### src/rtl/down_timer_load_if.sv
// Control and status bundle for the loadable down-timer.
// The master side drives the period and control, and the slave side returns the count and status.
interface down_timer_load_if #(
  parameter int WIDTH = 8
);
  logic [WIDTH-1:0] D;
  logic             LOAD_n;
  logic             START;
  logic             STOP;
  logic             ENP;
  logic             ENT;
  logic             AUTO_RELOAD;
  logic [WIDTH-1:0] Q;
  logic             BO;
  logic             DONE;
  logic             BUSY;

  modport master (
    output D, LOAD_n, START, STOP, ENP, ENT, AUTO_RELOAD,
    input  Q, BO, DONE, BUSY
  );

  modport slave (
    input  D, LOAD_n, START, STOP, ENP, ENT, AUTO_RELOAD,
    output Q, BO, DONE, BUSY
  );
endinterface

### src/rtl/down_timer_load.sv
// Loadable down-counter/timer with one-shot or auto-reload expiry.
// It provides a one-cycle DONE pulse and a borrow output for cascading.
module down_timer_load #(
  parameter int WIDTH = 8
) (
  input  logic              CLK,
  input  logic              CLR_n,
  down_timer_load_if.slave  bus
);

  typedef enum logic [0:0] {
    ST_IDLE = 1'b0,
    ST_RUN  = 1'b1
  } state_t;

  state_t           state_r;
  logic [WIDTH-1:0] count_r;
  logic [WIDTH-1:0] reload_r;
  logic             done_r;
  logic             busy_r;

  logic             qual_en_s;
  logic             at_zero_s;
  logic             at_one_s;
  logic             start_ok_s;

  // Decode the enable qualification and count boundaries used by the FSM and borrow.
  always_comb begin
    qual_en_s  = bus.ENP && bus.ENT;
    at_zero_s  = 1'b0;
    at_one_s   = 1'b0;
    start_ok_s = 1'b0;
    if (count_r == {WIDTH{1'b0}}) begin
      at_zero_s = 1'b1;
    end else begin
      at_zero_s = 1'b0;
    end
    if (count_r == WIDTH'(1)) begin
      at_one_s = 1'b1;
    end else begin
      at_one_s = 1'b0;
    end
    if (bus.START && !bus.STOP && !at_zero_s) begin
      start_ok_s = 1'b1;
    end else begin
      start_ok_s = 1'b0;
    end
  end

  // Timer FSM: load > stop > expiry/decrement > start, with registered DONE and BUSY.
  always_ff @(posedge CLK or negedge CLR_n) begin
    if (!CLR_n) begin
      state_r  <= ST_IDLE;
      count_r  <= {WIDTH{1'b0}};
      reload_r <= {WIDTH{1'b0}};
      done_r   <= 1'b0;
      busy_r   <= 1'b0;
    end else begin
      done_r <= 1'b0;
      if (!bus.LOAD_n) begin
        count_r  <= bus.D;
        reload_r <= bus.D;
        state_r  <= ST_IDLE;
        busy_r   <= 1'b0;
      end else begin
        case (state_r)
          ST_IDLE: begin
            if (start_ok_s) begin
              state_r <= ST_RUN;
              busy_r  <= 1'b1;
            end else begin
              state_r <= ST_IDLE;
              busy_r  <= 1'b0;
            end
          end
          ST_RUN: begin
            if (bus.STOP) begin
              state_r <= ST_IDLE;
              busy_r  <= 1'b0;
            end else if (at_zero_s) begin
              // Unreachable in normal operation; fall back to IDLE rather than wrap.
              state_r <= ST_IDLE;
              busy_r  <= 1'b0;
            end else if (qual_en_s) begin
              if (at_one_s) begin
                done_r <= 1'b1;
                if (bus.AUTO_RELOAD) begin
                  count_r <= reload_r;
                  state_r <= ST_RUN;
                  busy_r  <= 1'b1;
                end else begin
                  count_r <= {WIDTH{1'b0}};
                  state_r <= ST_IDLE;
                  busy_r  <= 1'b0;
                end
              end else begin
                count_r <= count_r - WIDTH'(1);
                state_r <= ST_RUN;
                busy_r  <= 1'b1;
              end
            end else begin
              state_r <= ST_RUN;
              busy_r  <= 1'b1;
            end
          end
          default: begin
            state_r <= ST_IDLE;
            busy_r  <= 1'b0;
          end
        endcase
      end
    end
  end

  assign bus.Q    = count_r;
  assign bus.BO   = bus.ENT && at_zero_s;
  assign bus.DONE = done_r;
  assign bus.BUSY = busy_r;

endmodule

### src/flat_wrapper.sv
// flat-port wrapper written by rule: the top's interface ports become plain ports
module down_timer_load_flat 
#(
  parameter int WIDTH = 8
)
  (CLK, CLR_n, bus_D, bus_LOAD_n, bus_START, bus_STOP, bus_ENP, bus_ENT, bus_AUTO_RELOAD, bus_Q, bus_BO, bus_DONE, bus_BUSY);
  down_timer_load_if #(.WIDTH(WIDTH)) bus_i ();
  input  logic CLK;
  input  logic CLR_n;
  input wire logic [$bits(bus_i.D)-1:0] bus_D;
  input wire logic [$bits(bus_i.LOAD_n)-1:0] bus_LOAD_n;
  input wire logic [$bits(bus_i.START)-1:0] bus_START;
  input wire logic [$bits(bus_i.STOP)-1:0] bus_STOP;
  input wire logic [$bits(bus_i.ENP)-1:0] bus_ENP;
  input wire logic [$bits(bus_i.ENT)-1:0] bus_ENT;
  input wire logic [$bits(bus_i.AUTO_RELOAD)-1:0] bus_AUTO_RELOAD;
  output wire logic [$bits(bus_i.Q)-1:0] bus_Q;
  output wire logic [$bits(bus_i.BO)-1:0] bus_BO;
  output wire logic [$bits(bus_i.DONE)-1:0] bus_DONE;
  output wire logic [$bits(bus_i.BUSY)-1:0] bus_BUSY;
  assign bus_i.D = bus_D;
  assign bus_i.LOAD_n = bus_LOAD_n;
  assign bus_i.START = bus_START;
  assign bus_i.STOP = bus_STOP;
  assign bus_i.ENP = bus_ENP;
  assign bus_i.ENT = bus_ENT;
  assign bus_i.AUTO_RELOAD = bus_AUTO_RELOAD;
  assign bus_Q = bus_i.Q;
  assign bus_BO = bus_i.BO;
  assign bus_DONE = bus_i.DONE;
  assign bus_BUSY = bus_i.BUSY;
  down_timer_load #(.WIDTH(WIDTH)) u_core (.CLK(CLK), .CLR_n(CLR_n), .bus(bus_i));
endmodule
### config.mk
export PLATFORM = ihp-sg13g2
export DESIGN_NAME = down_timer_load_flat
export DESIGN_NICKNAME = d
export VERILOG_FILES = /design/src/rtl/down_timer_load_if.sv /design/src/rtl/down_timer_load.sv /design/src/flat_wrapper.sv
export SDC_FILE = /design/constraint.sdc
export NUM_CORES = 1
export LEC_CHECK = 0
export BUFFER_PORTS_ARGS = -buffer_cell sg13g2_buf_2
export CAP_MARGIN = 0
export CORE_MARGIN = 24
export CORE_UTILIZATION = 43
export CTS_CLUSTER_SIZE = 5
export DETAILED_ROUTE_END_ITERATION = 7
export HOLD_SLACK_MARGIN = 0.08
export PLACE_DENSITY_LB_ADDON = 0.1
export SYNTH_ARGS = -nofsm -noshare
export SYNTH_HDL_FRONTEND = slang
export SYNTH_SLANG_ARGS = --single-unit
### constraint.sdc
create_clock -name CLK -period 1.12 [get_ports CLK]
set_input_delay 0.056 -clock CLK [delete_from_list [all_inputs] [get_ports CLK]]
set_output_delay 0.056 -clock CLK [all_outputs]
set_load 0.005 [all_outputs]
# Word level (Yosys, flattened, before mapping)
# Cells that the tools add are included.
[word_totals]
word_cells = 43
regBits = 18
[op_classes]
n_eq_ne = 5
bitwise_logic = 1
n_reduce_logical = 8
addsub = 1
muxes = 24
[ops]
columns = ["op", "count"]
rows = [
  ["$mux W8", 7],
  ["$mux W1", 16],
  ["$eq A8 B1 Y1 const B", 1],
  ["$logic_not A8 Y1", 1],
  ["$sub A8 B1 Y8 const B", 1],
  ["$logic_and A1 B1 Y1", 4],
  ["$ne A2 B1 Y1 const B", 2],
  ["$ne A2 B2 Y1 const B", 2],
  ["$reduce_and A4 Y1", 1],
  ["$logic_not A1 Y1", 2],
  ["$pmux W1 S2", 1],
  ["$not A1 Y1", 1],
]

# Depth between registers and ports, before layout
# Gate-level depths: netlist (run 1).
[depth]
ltp_word = 8
depth_mapped = 5

# Worst setup path after synthesis (run 1)
# OpenSTA, ideal clock, no wires.
[synth_timing]
path_kind = "reg-to-reg"
from = "reg u_core.count_r[4], in the netlist u_core.bus.Q[4]"
to = "reg u_core.count_r[3], in the netlist u_core.bus.Q[3]"
path_slack_ps = 108
arrival_ps = 884
path_stages_with_launch = 6
cell_sequence = "dfrbpq_1 -> nor4_2 -> and4_2 -> a21o_2 -> a21oi_2 -> o21ai_1"
[synth_via]
elab_chain_len = 8
[synth_rtl]
columns = ["item", "line_no", "text"]
rows = [
  ["start, declared", "down_timer_load.sv:17", "logic [WIDTH-1:0] count_r;"],
  ["start signal, assigned", "down_timer_load.sv:54", "count_r <= {WIDTH{1'b0}};"],
  ["start signal, assigned", "down_timer_load.sv:61", "count_r <= bus.D;"],
  ["start signal, assigned", "down_timer_load.sv:88", "count_r <= reload_r;"],
  ["$eq A8 B1 Y1", "down_timer_load.sv:38", "if (count_r == WIDTH'(1)) begin"],
  ["$mux W1", "down_timer_load.sv:38", ""],
  ["$mux W8", "down_timer_load.sv:85", "if (at_one_s) begin"],
  ["$mux W8", "down_timer_load.sv:84", "end else if (qual_en_s) begin"],
  ["$mux W8", "down_timer_load.sv:80", "end else if (at_zero_s) begin"],
  ["$mux W8", "down_timer_load.sv:77", "if (bus.STOP) begin"],
  ["$mux W8", "down_timer_load.sv:66", "case (state_r)"],
  ["$mux W8", "down_timer_load.sv:60", "if (!bus.LOAD_n) begin"],
]
# Parallel ways exist; a longest one is shown, timed or not. The select of a mux whose other input is x is not followed.
# A chain may end at the register's enable or synchronous reset.

# Worst setup path after layout (run 1)
[layout_timing]
from = "reg u_core.count_r[2], in the netlist u_core.bus.Q[2]"
to = "reg u_core.count_r[6], in the netlist u_core.bus.Q[6]"
[layout_via]
elab_chain_len = 8
[layout_rtl]
columns = ["item"]
rows = [
  ["parallel branches: the longest is 8 deep, another holds $sub A8 B1 Y8"],
]
# Several ways; the timed one is not identified. The select of a mux whose other input is x is not followed.

==> impl_results.md, run 1 <==
* Status: completed
* Mapped Area at 1770 sq um
* Most common cell after layout, fill and taps aside: buf_2
* Post-Place Worst Slack at 0.0342 ns
* Share of layout cells above drive strength 1 at 0.282
* FP Rows at 16
* Global-route wire length before repair at 6660 microns
* RSZ-0062 raised after global routing: yes
* Wire length per cell at 24.1 microns
* Setup crit end kind: flop
* Pleak at approximately 0.10 uW
* Vias per cell at 6.03
* GP Congestion at 0.526
* Port bufs at 26
* Diode count at 0
* Hold Path Origin: bus_LOAD_n
* Syn_nets at 127
* Critical path arrival at 1.13 ns
* Core area at 3860 sq um
* Die span in x at 112 microns
* Worst slew pin tran at between 0.2 and 0.25 ns
* Yosys reg bits at 18
* Reg2reg end: u_core.bus.Q[6]$_DFFE_PN0P_
* Comb power frac at 0.148
* Total iterations of the first detailed-routing run at 4
* First-iteration detailed-routing DRC count at 76
* Worst Clk Skew at 0.00205 ns
* Post-route DRC at 0
* Maximum Capacitance Violations at 0
* R2R setup slack at 0.05 ns
* Pwr/cell area at 582 nW/um^2
* Fin. Hold Viols at 0
* Starting Density at 0.459
* Via count at about 1.0k
* Yosys Warn Count at 1
* Switching Share at 0.191
* Maximum vdd drop at 6.96 mV
* Worst path required time at about 1.2 ns
* R2R Path Start: u_core.bus.Q[2]$_DFFE_PN0P_
* P_sw at around 260 uW
* CTS H-tree depth at 2
* Max clock buf depth at 2
* GRT Total Usage at 0.0487
* Post-Syn Area per Cell at 16.0 sq um
* HPWL after detailed placement at 3200 microns
* Final wirelength at just over 4000 microns
* Hold endpoint: u_core.bus.Q[5]$_DFFE_PN0P_
* Synth-to-layout area growth at 34.0%
* P_int at 1120 uW
* IO Pins at 27
* Worst setup startpoint: u_core.bus.Q[2]$_DFFE_PN0P_
* Number of routed nets with antenna violations at 0
* Final worst-path cycle share at 0.952
* Clock share of power at 0.168
* Clock Tree Root: buf_2
* CTS Sinks at 18
* Crit path max-delay family: simple AND/OR/NAND/NOR gates
* CP cell instances: nor4_2 -> buf_1 -> and2_1 -> or2_1 -> nand3_1 -> a21oi_1
* Post-route setup slack at 0.0541 ns
* Slowest cell on the critical path: dfrbpq_2
* Most frequent cells in the layout: buf_2 (34), o21ai_1 (15), dfrbpq_1 (15)
* Finish-stage setup viols at 0
* R2r worst-path depth at 6
* Achievable Freq at about 940 MHz
* Die area at 12600 sq um
* Final Critical Period at approximately 1.1 ns
* Nets@finish at 186
* Worst setup path class: reg -> reg
* Startpoint types: flop
* Slew Limit Headroom at 0.906
* Vias in the first global route at 1056
* Final Max Tran Viols at 0
* Pins over their fanout limit at 0
* Worst Path Buf+Inv at 1
* Hold Crit Depth at 3
* Min Hold Slack at 0.115 ns
* Clock transition at path regs at ~0.060 ns
* Largest net degree at the start of global routing at 9
* CTS buffer count at 5
* Synth cell types at 29
* Largest fanout on the critical path at 4
* Clock Latency Late Sink at 0.18 ns
* Seq pwr share at 0.684
* N_taps at 0
* Die Y at 112 microns
* Crit path largest cell delay at about 0.21 ns
* Total grt overflow at 0
* Mapped Cells at between 100 and 150
* CTS tree: done
* Sequential cell area fraction in the yosys report at 0.497
* Hold Path Class: in -> reg
* Antenna violations before repair at 0
==> synthesized netlist by cell type <==
cell type	n	share of area
dfrbpq_1	18	0.50
o21ai_1	15	0.077
nand2_1	11	0.045
nand3_1	11	0.056
inv_1	8	0.025
nor3_1	7	0.036
nor2_1	6	0.025
a21oi_1	5	0.026
nand4_1	4	0.025
and2_1	3	0.015
a21o_1	2	0.014
buf_2	2	0.010
nand2b_1	2	0.010
nor4_2	2	0.025
a21o_2	1	0.0082
a21oi_2	1	0.0082
a221oi_1	1	0.0082
a22oi_1	1	0.0061
and3_1	1	0.0072
and3_2	1	0.0072
and4_1	1	0.0082
and4_2	1	0.0092
buf_4	1	0.0082
mux2_1	1	0.010
nand3b_1	1	0.0072
nor2_2	1	0.0061
nor2b_2	1	0.0072
or2_1	1	0.0051
or4_1	1	0.0082
==> worst register-to-register path, delay by kind of cell (launching register included) <==
family | cells | stage delay (ns)
buf+inv | 1 | 0.14
compound gates | 1 | 0.08
simple gates | 4 | 0.51
flops | 1 | 0.21
==> per-layer routing <==
| metal | GRT usage | wire, microns | vias to the layer above |
|---|---|---|---|
| Metal1 | - | - | 525 |
| Metal2 | 0.122 | 2140 | 489 |
| Metal3 | 0.0783 | 1890 | 11 |
| Metal4 | 0 | 63 | 0 |
| Metal5 | 0 | 0 | - |
==> sequential cells by signal (all words and copies together), names as in the netlist <==
signal / flops
u_core.bus.DONE: 1
u_core.bus.Q: 8
u_core.reload_r: 8
u_core.state_r: 1
==> per-stage QoR <==
stage,setup TNS (ns),utilization,instances,instance area [sq um],total power [uW]
2_1_floorplan,0,-,111,1770,1040
6_report,0,0.615,170,2380,1380
5_1_grt,-0.0917,0.615,170,2380,1450
4_1_cts,0,0.595,164,2300,1380
3_5_place_dp,0,0.539,147,2080,1130
3_3_place_gp,0,0.539,147,2080,1120
==> how the worst max path moves through the flow <==
stage                                       end  slack, ns  depth (start not counted)
finish              u_core.bus.Q[6]$_DFFE_PN0P_       0.05                          6
global route        u_core.bus.Q[6]$_DFFE_PN0P_      -0.03                          6
CTS                 u_core.bus.Q[3]$_DFFE_PN0P_       0.01                          5
detailed placement  u_core.bus.Q[3]$_DFFE_PN0P_       0.03                          5
global placement    u_core.bus.Q[3]$_DFFE_PN0P_       0.08                          5
floorplan           u_core.bus.Q[3]$_DFFE_PN0P_       0.11                          5
==> final cells by class <==
cell class,instances,area [sq um]
clock buffer,5,45.4
clock inverter,2,10.9
fill,221,1490
inverter,8,43.5
multi-input combinational,82,822
sequential,18,887
timing repair buffer,55,566
==> kinds of logic (layout without fill, tap and decap cells) <==
group                  count (synthesis)  after routing  synth area share
buffers and inverters                 11             70            0.0430
muxes                                  1              1            0.0102
AOI/OAI and AO/OA                     26             26             0.147
DFF                                   18             18             0.497
and+or+nand+nor                       55             55             0.302
==> power groups by stage <==
stage / registers (uW) / logic [uW] / clock network, uW
after floorplan: 955 / 80.5 / 0
after global placement: 953 / 168 / 0
after detailed placement: 954 / 171 / 0
after CTS: 941 / 193 / 245
after global routing: 947 / 229 / 277
final: 945 / 205 / 233
==> what timing repair did <==
action,CTS,global route
gates resized for setup,0,5
setup buffers,0,5
hold buffers,10,1
hold endpoints to repair,15,2
endpoints found under the setup margin,0,9
Note: power is estimated with default switching activity, not from simulation.
==> inputs of run 2 (changes only) <==
Settings changed: ABC_AREA set to 1, TNS_END_PERCENT set to 100.
==> impl_results.md, run 2 <==
* Final wirelength at 3840 microns
* Maximum Capacitance Violations at 0
* CTS tree: done
* R2R Path Start: u_core.bus.Q[3]$_DFFE_PN0P_
* Area of the multi-input gates at 853 sq um
* Crit path max-delay family: simple AND/OR/NAND/NOR gates
* Total grt overflow at 0
* Vias per cell at about 5.2
* Wire length per cell at 20.1 microns
* Critical path arrival at 1.10 ns
* Hold endpoint: u_core.reload_r[1]$_DFFE_PN0N_
* Via count at about 1k
* Slowest cell on the critical path: dfrbpq_1
* Pwr/cell area at 592 nW/um^2
* Final Critical Period at 1.04 ns
* Die area at 13000 sq um
* Core area at 3980 sq um
* Antenna violations before repair at 0
* Max clock buf depth at 2
* Synth cell types at 25
* Yosys Warn Count at 1
* R2r worst-path depth at 8
* Maximum vdd drop at 4.23 mV
* First-iteration detailed-routing DRC count at 48
* Nets@finish at 207
* Most common cell in the synthesized netlist: nand2_1
* Reg2reg end: u_core.bus.Q[0]$_DFFE_PN0P_
* Mapped Cells at 135
* Synth-to-layout area growth at 30.8%
* Die Y at ~110 microns
* Vias in the first global route at 1033
* Diode count at 0
* Routed wl Metal3 at 1930 microns
* Post-route DRC at 0
* CP cell instances: nor2_2 -> nand2_2 -> nor2_2 -> nor2_2 -> nor2_2 -> buf_2 -> nor2_1 -> a22oi_1
* Global-route wire length before repair at 6260 microns
* Hold Crit Depth at 4
* Area share of the largest cell type after synthesis at 0.470
* Number of routed nets with antenna violations at 0
* Hold Path Origin: bus_D[1]
* Starting Density at 0.472
* Metal4 WL at ~70 microns
* Top cells by count, synth: nand2_1 (37), dfrbpq_1 (18), inv_1 (15), nor2_1 (10), a21oi_1 (9)
* CTS buffer count at 5
* Clock Latency Late Sink at about 0.19 ns
* Pins over their fanout limit at 0
* Worst setup startpoint: u_core.bus.Q[3]$_DFFE_PN0P_
* Top_reg_cell synth: dfrbpq_1
* FP Rows at 16
* N_taps at 0
* Setup crit end kind: flop
* Total iterations of the first detailed-routing run at 4
* Worst slew pin tran at 0.232 ns
* Worst path required time at 1.18 ns
* Core Util, Final at 0.617
* Achievable Freq at roughly 960 MHz
* Clock Tree Root: buf_2
* Status: completed
* CTS Sinks at 18
* Worst Path Buf+Inv at 1
* FF+latch area at 887 sq um
* Port bufs at 26
* GP Congestion at roughly 0.52
* Yosys reg bits at 18
* Clock transition at path regs at 0.06 ns
* Largest net degree at the start of global routing at 9
* CTS H-tree depth at 2
* Slew Limit Headroom at 0.907
* Sequential cell area fraction in the yosys report at 0.470
* Syn_nets at around 150
* R2R setup slack at 0.08 ns
* RSZ-0062 raised after global routing: yes
* Most Frequent Cell on Critical Path: nor2_2
* IO Pins at 27
* Placed inst area at 2150 sq um
* Largest fanout on the critical path at 7
* Final worst-path cycle share at 0.926
* Post-Layout Inst Area at around 2500 sq um
* Routed length on Metal2 at roughly 1800 microns
* Total power at 1450 uW
* Fin. Hold Viols at 0
* Finish-stage setup viols at 0
* Final Max Tran Viols at 0
* GRT Total Usage at 0.0449
* Mapped Area at 1880 sq um
* Yosys top cell by area: dfrbpq_1
* Post-Syn Area per Cell at 13.9 sq um
* Crit path largest cell delay at ~0.22 ns
* HPWL after detailed placement at 3070 microns
* Worst setup path class: reg -> reg
* Most common cell after layout, fill and taps aside: nand2_1
* Die span in x at 114 microns
* Fill count at between 200 and 250
* Pleak at 0.110 uW
* Most frequent cells in the layout: nand2_1 (35), buf_2 (33), inv_1 (17)
* Largest cells by area after synthesis: dfrbpq_1 (47%), nand2_1 (14%), nor2_2 (4.6%), a21oi_1 (4.4%), inv_1 (4.4%)
* Hold Path Class: in -> reg
* Share of layout cells above drive strength 1 at 0.267
* Startpoint types: flop
* Worst Clk Skew at about 0.0081 ns
run 2: worst reg2reg max path, stage by stage (launching register included):
cell and delay, ns:
dfrbpq_1 0.22, nor2_2 0.12, nand2_2 0.10, nor2_2 0.11, nor2_2 0.06, nor2_2 0.07, buf_2 0.13, nor2_1 0.05
a22oi_1 0.06
run 2: cell type report:
cell class / count / area share
Sequential cell: 18 / 0.362
Multi-Input combinational cell: 96 / 0.348
Timing Repair Buffer: 53 / 0.229
Clock buffer: 5 / 0.0185
Clock inverter: 2 / 0.00444
Inverter: 17 / 0.0392
run 2: repair_timing:
action | CTS | global route
setup endpoints to repair | 0 | 8
setup buffers | 0 | 3
hold buffers | 11 | 1
gates resized for setup | 0 | 5
hold endpoints to repair | 13 | 1
run 2: worst max-delay path by stage:
stage,to,slack (ns),cells past startpoint
final,u_core.bus.Q[0]$_DFFE_PN0P_,0.08,8
after global routing,u_core.bus.Q[3]$_DFFE_PN0P_,-0.01,8
after CTS,u_core.bus.Q[6]$_DFFE_PN0P_,0.02,8
after detailed placement,u_core.bus.Q[6]$_DFFE_PN0P_,0.04,8
after global placement,u_core.bus.Q[2]$_DFFE_PN0P_,0.01,8
after floorplan,u_core.bus.Q[0]$_DFFE_PN0P_,0.19,8
run 2: kinds of logic (layout without fill, tap and decap cells):
| group | Yosys count | in the layout | share of synthesized area |
|---|---|---|---|
| simple gates | 75 | 75 | 0.335 |
| xor+xnor | 2 | 2 | 0.0155 |
| buf+inv | 21 | 77 | 0.0793 |
| flops | 18 | 18 | 0.470 |
| compound gates | 19 | 19 | 0.101 |
run 2: layer usage:
layer / global-route usage / share of wire
Metal5: 0 / 0
Metal4: 0.00111 / 0.018
Metal3: 0.0791 / 0.50
Metal2: 0.102 / 0.48
run 2: stage by stage:
| step | hold WS [ns] | setup TNS [ns] | std cells | worst slack (ns) |
|---|---|---|---|---|
| floorplan | 0.114 | 0 | 135 | 0.186 |
| global placement | 0.204 | 0 | 169 | 0.0116 |
| detailed placement | 0.205 | 0 | 169 | 0.0367 |
| finish | 0.0965 | 0 | 191 | 0.0825 |
| global route | 0.0878 | -0.0189 | 191 | -0.0135 |
| CTS | 0.0852 | 0 | 187 | 0.0201 |
run 2: where the power goes:
| part | switching, uW | internal (uW) |
|---|---|---|
| Combinational | 120 | 126 |
| Clock | 143 | 94.0 |
| Sequential | 31.8 | 936 |
| Total | 296 | 1160 |
==> inputs of run 3 (changes only) <==
Settings changed: CTS_CLUSTER_SIZE 5 to 8, GPL_TIMING_DRIVEN set to 0.
==> impl_results.md, run 3 (synthesis results as in run 2) <==
* Fin. Hold Viols at 0
* Largest fanout on the critical path at 8
* Clock transition at path regs at around 0.060 ns
* FP Rows at 16
* Fill count at 223
* Worst setup path class: in -> async
* CP endpoint: u_core.bus.Q[1]$_DFFE_PN0P_
* R2R Path Start: u_core.bus.Q[2]$_DFFE_PN0P_
* Vias in the first global route at 1069
* HPWL after detailed placement at between 3000 and 4000 microns
* Hold Path Class: in -> reg
* Die Y at 114 microns
* Setup TNS at 0 ns
* Final Max Tran Viols at 0
* CTS H-tree depth at 2
* Finish-stage setup viols at 0
* Share of layout cells above drive strength 1 at 0.311
* Post-route setup slack at 0.0727 ns
* Max clock buf depth at 2
* Status: completed
* Global-route wire length before repair at ~6700 microns
* Number of routed nets with antenna violations at 0
* Pwr/cell area at 589 nW/um^2
* Die area at approximately 13000 sq um
* Most frequent cells in the layout: nand2_1 (35), buf_2 (33), inv_1 (17)
* Worst setup startpoint: CLR_n
* Total iterations of the first detailed-routing run at 4
* Critical path arrival at 1.06 ns
* Setup crit end kind: asynchronous set/reset pin
* Die span in x at between 100 and 150 microns
* Wire length per cell at 21.9 microns
* Core area at 3980 sq um
* GRT Total Usage at 0.0485
* Synth-to-layout area growth at 35.1%
* Vias per cell at 5.52
* Worst slew pin tran at between 0.2 and 0.3 ns
* R2R setup slack at approximately 0.080 ns
* Most common cell after layout, fill and taps aside: nand2_1
* RSZ-0062 raised after global routing: no
* Worst Clk Skew at roughly 0.0075 ns
* Maximum Capacitance Violations at 0
* Nets@finish at between 200 and 250
* Achievable Freq at 955 MHz
* Post-Place Worst Slack at -0.148 ns
* Pins over their fanout limit at 0
* Via count at about 1.1k
* N_taps at 0
* R2r worst-path depth at 9
* Pleak at 0.106 uW
* Final Critical Period at 1.05 ns
* Maximum vdd drop at 5.58 mV
* CTS Sinks at 18
* Reg2reg end: u_core.bus.Q[2]$_DFFE_PN0P_
* GP Congestion at 0.527
* Post-route DRC at 0
* Clock Tree Root: buf_2
* Clock Latency Late Sink at 0.20 ns
* Slew Limit Headroom at 0.898
* Final wirelength at 4300 microns
* Hold Crit Depth at 3
* Total grt overflow at 0
* Diode count at 0
* Antenna violations before repair at 0
* IO Pins at 27
* First-iteration detailed-routing DRC count at ~60
* CTS tree: done
* Min Hold Slack at 0.0866 ns
* Worst path required time at 1.13 ns
* Port bufs at 25
* Total power at 1490 uW
* Final worst-path cycle share at 0.935
* Core Util, Final at 0.637
* CTS buffer count at 5
* Starting Density at 0.472
* Largest net degree at the start of global routing at 9
* Startpoint types: input pin
[run 3: changes by cell type in the layout (fill, tap and decap cells not counted), moves of 2 or more]
cell	previous run	this run
nor2_2	8	10
buf_4	0	2
dfrbpq_1	15	10
buf_1	12	14
dfrbpq_2	3	8
nor2_1	10	8
[run 3: cell type report]
cell class / instances / area, sq um / area share
flip-flops and latches: 18 / 896 / 0.354
multi-input cells: 96 / 865 / 0.341
repair buffers: 54 / 568 / 0.224
inverters: 17 / 96.2 / 0.0379
plain buffers: 4 / 52.6 / 0.0208
clock buffers: 5 / 45.4 / 0.0179
clock inverters: 2 / 10.9 / 0.00429
[run 3: worst min-delay path by stage]
stage	slack, ns	start	endpoint
final	0.09	bus_LOAD_n	u_core.reload_r[6]$_DFFE_PN0N_
after global routing	0.09	bus_LOAD_n	u_core.reload_r[6]$_DFFE_PN0N_
after CTS	0.08	bus_LOAD_n	u_core.reload_r[6]$_DFFE_PN0N_
after detailed placement	0.20	bus_STOP	u_core.bus.DONE$_DFF_PN0_
after global placement	0.20	bus_STOP	u_core.bus.DONE$_DFF_PN0_
after floorplan	0.11	bus_STOP	u_core.bus.DONE$_DFF_PN0_
[run 3: critical path, cell delays in order]
cell and delay (ns):
dlygate4sd3_1 0.34, buf_2 0.12, buf_1 0.25, buf_1 0.29
[run 3: what timing repair did]
item,4_1_cts,5_1_grt
hold buffers,13,0
setup endpoints to repair,7,9
resized for setup,3,12
hold endpoints to repair,11,0
setup buffers,4,7
pin swaps,3,3
[run 3: report_power, final]
part           internal (uW)  total [uW]  switching [uW]
registers                942         980            38.3
clock network           94.1         241             147
logic                    145         272             127
[run 3: metal layers]
layer	up-vias	routed length, microns	track usage
Metal2	493	2040	0.120
Metal3	28	2060	0.0791
Metal5	-	0	0
Metal4	0	189	0
Metal1	561	-	-
[run 3: per-stage QoR]
stage                     instances  cell area (sq um)
after floorplan                 135               1880
after global placement          160               2100
after detailed placement        165               2140
after CTS                       189               2450
after global routing            196               2530
final                           196               2530
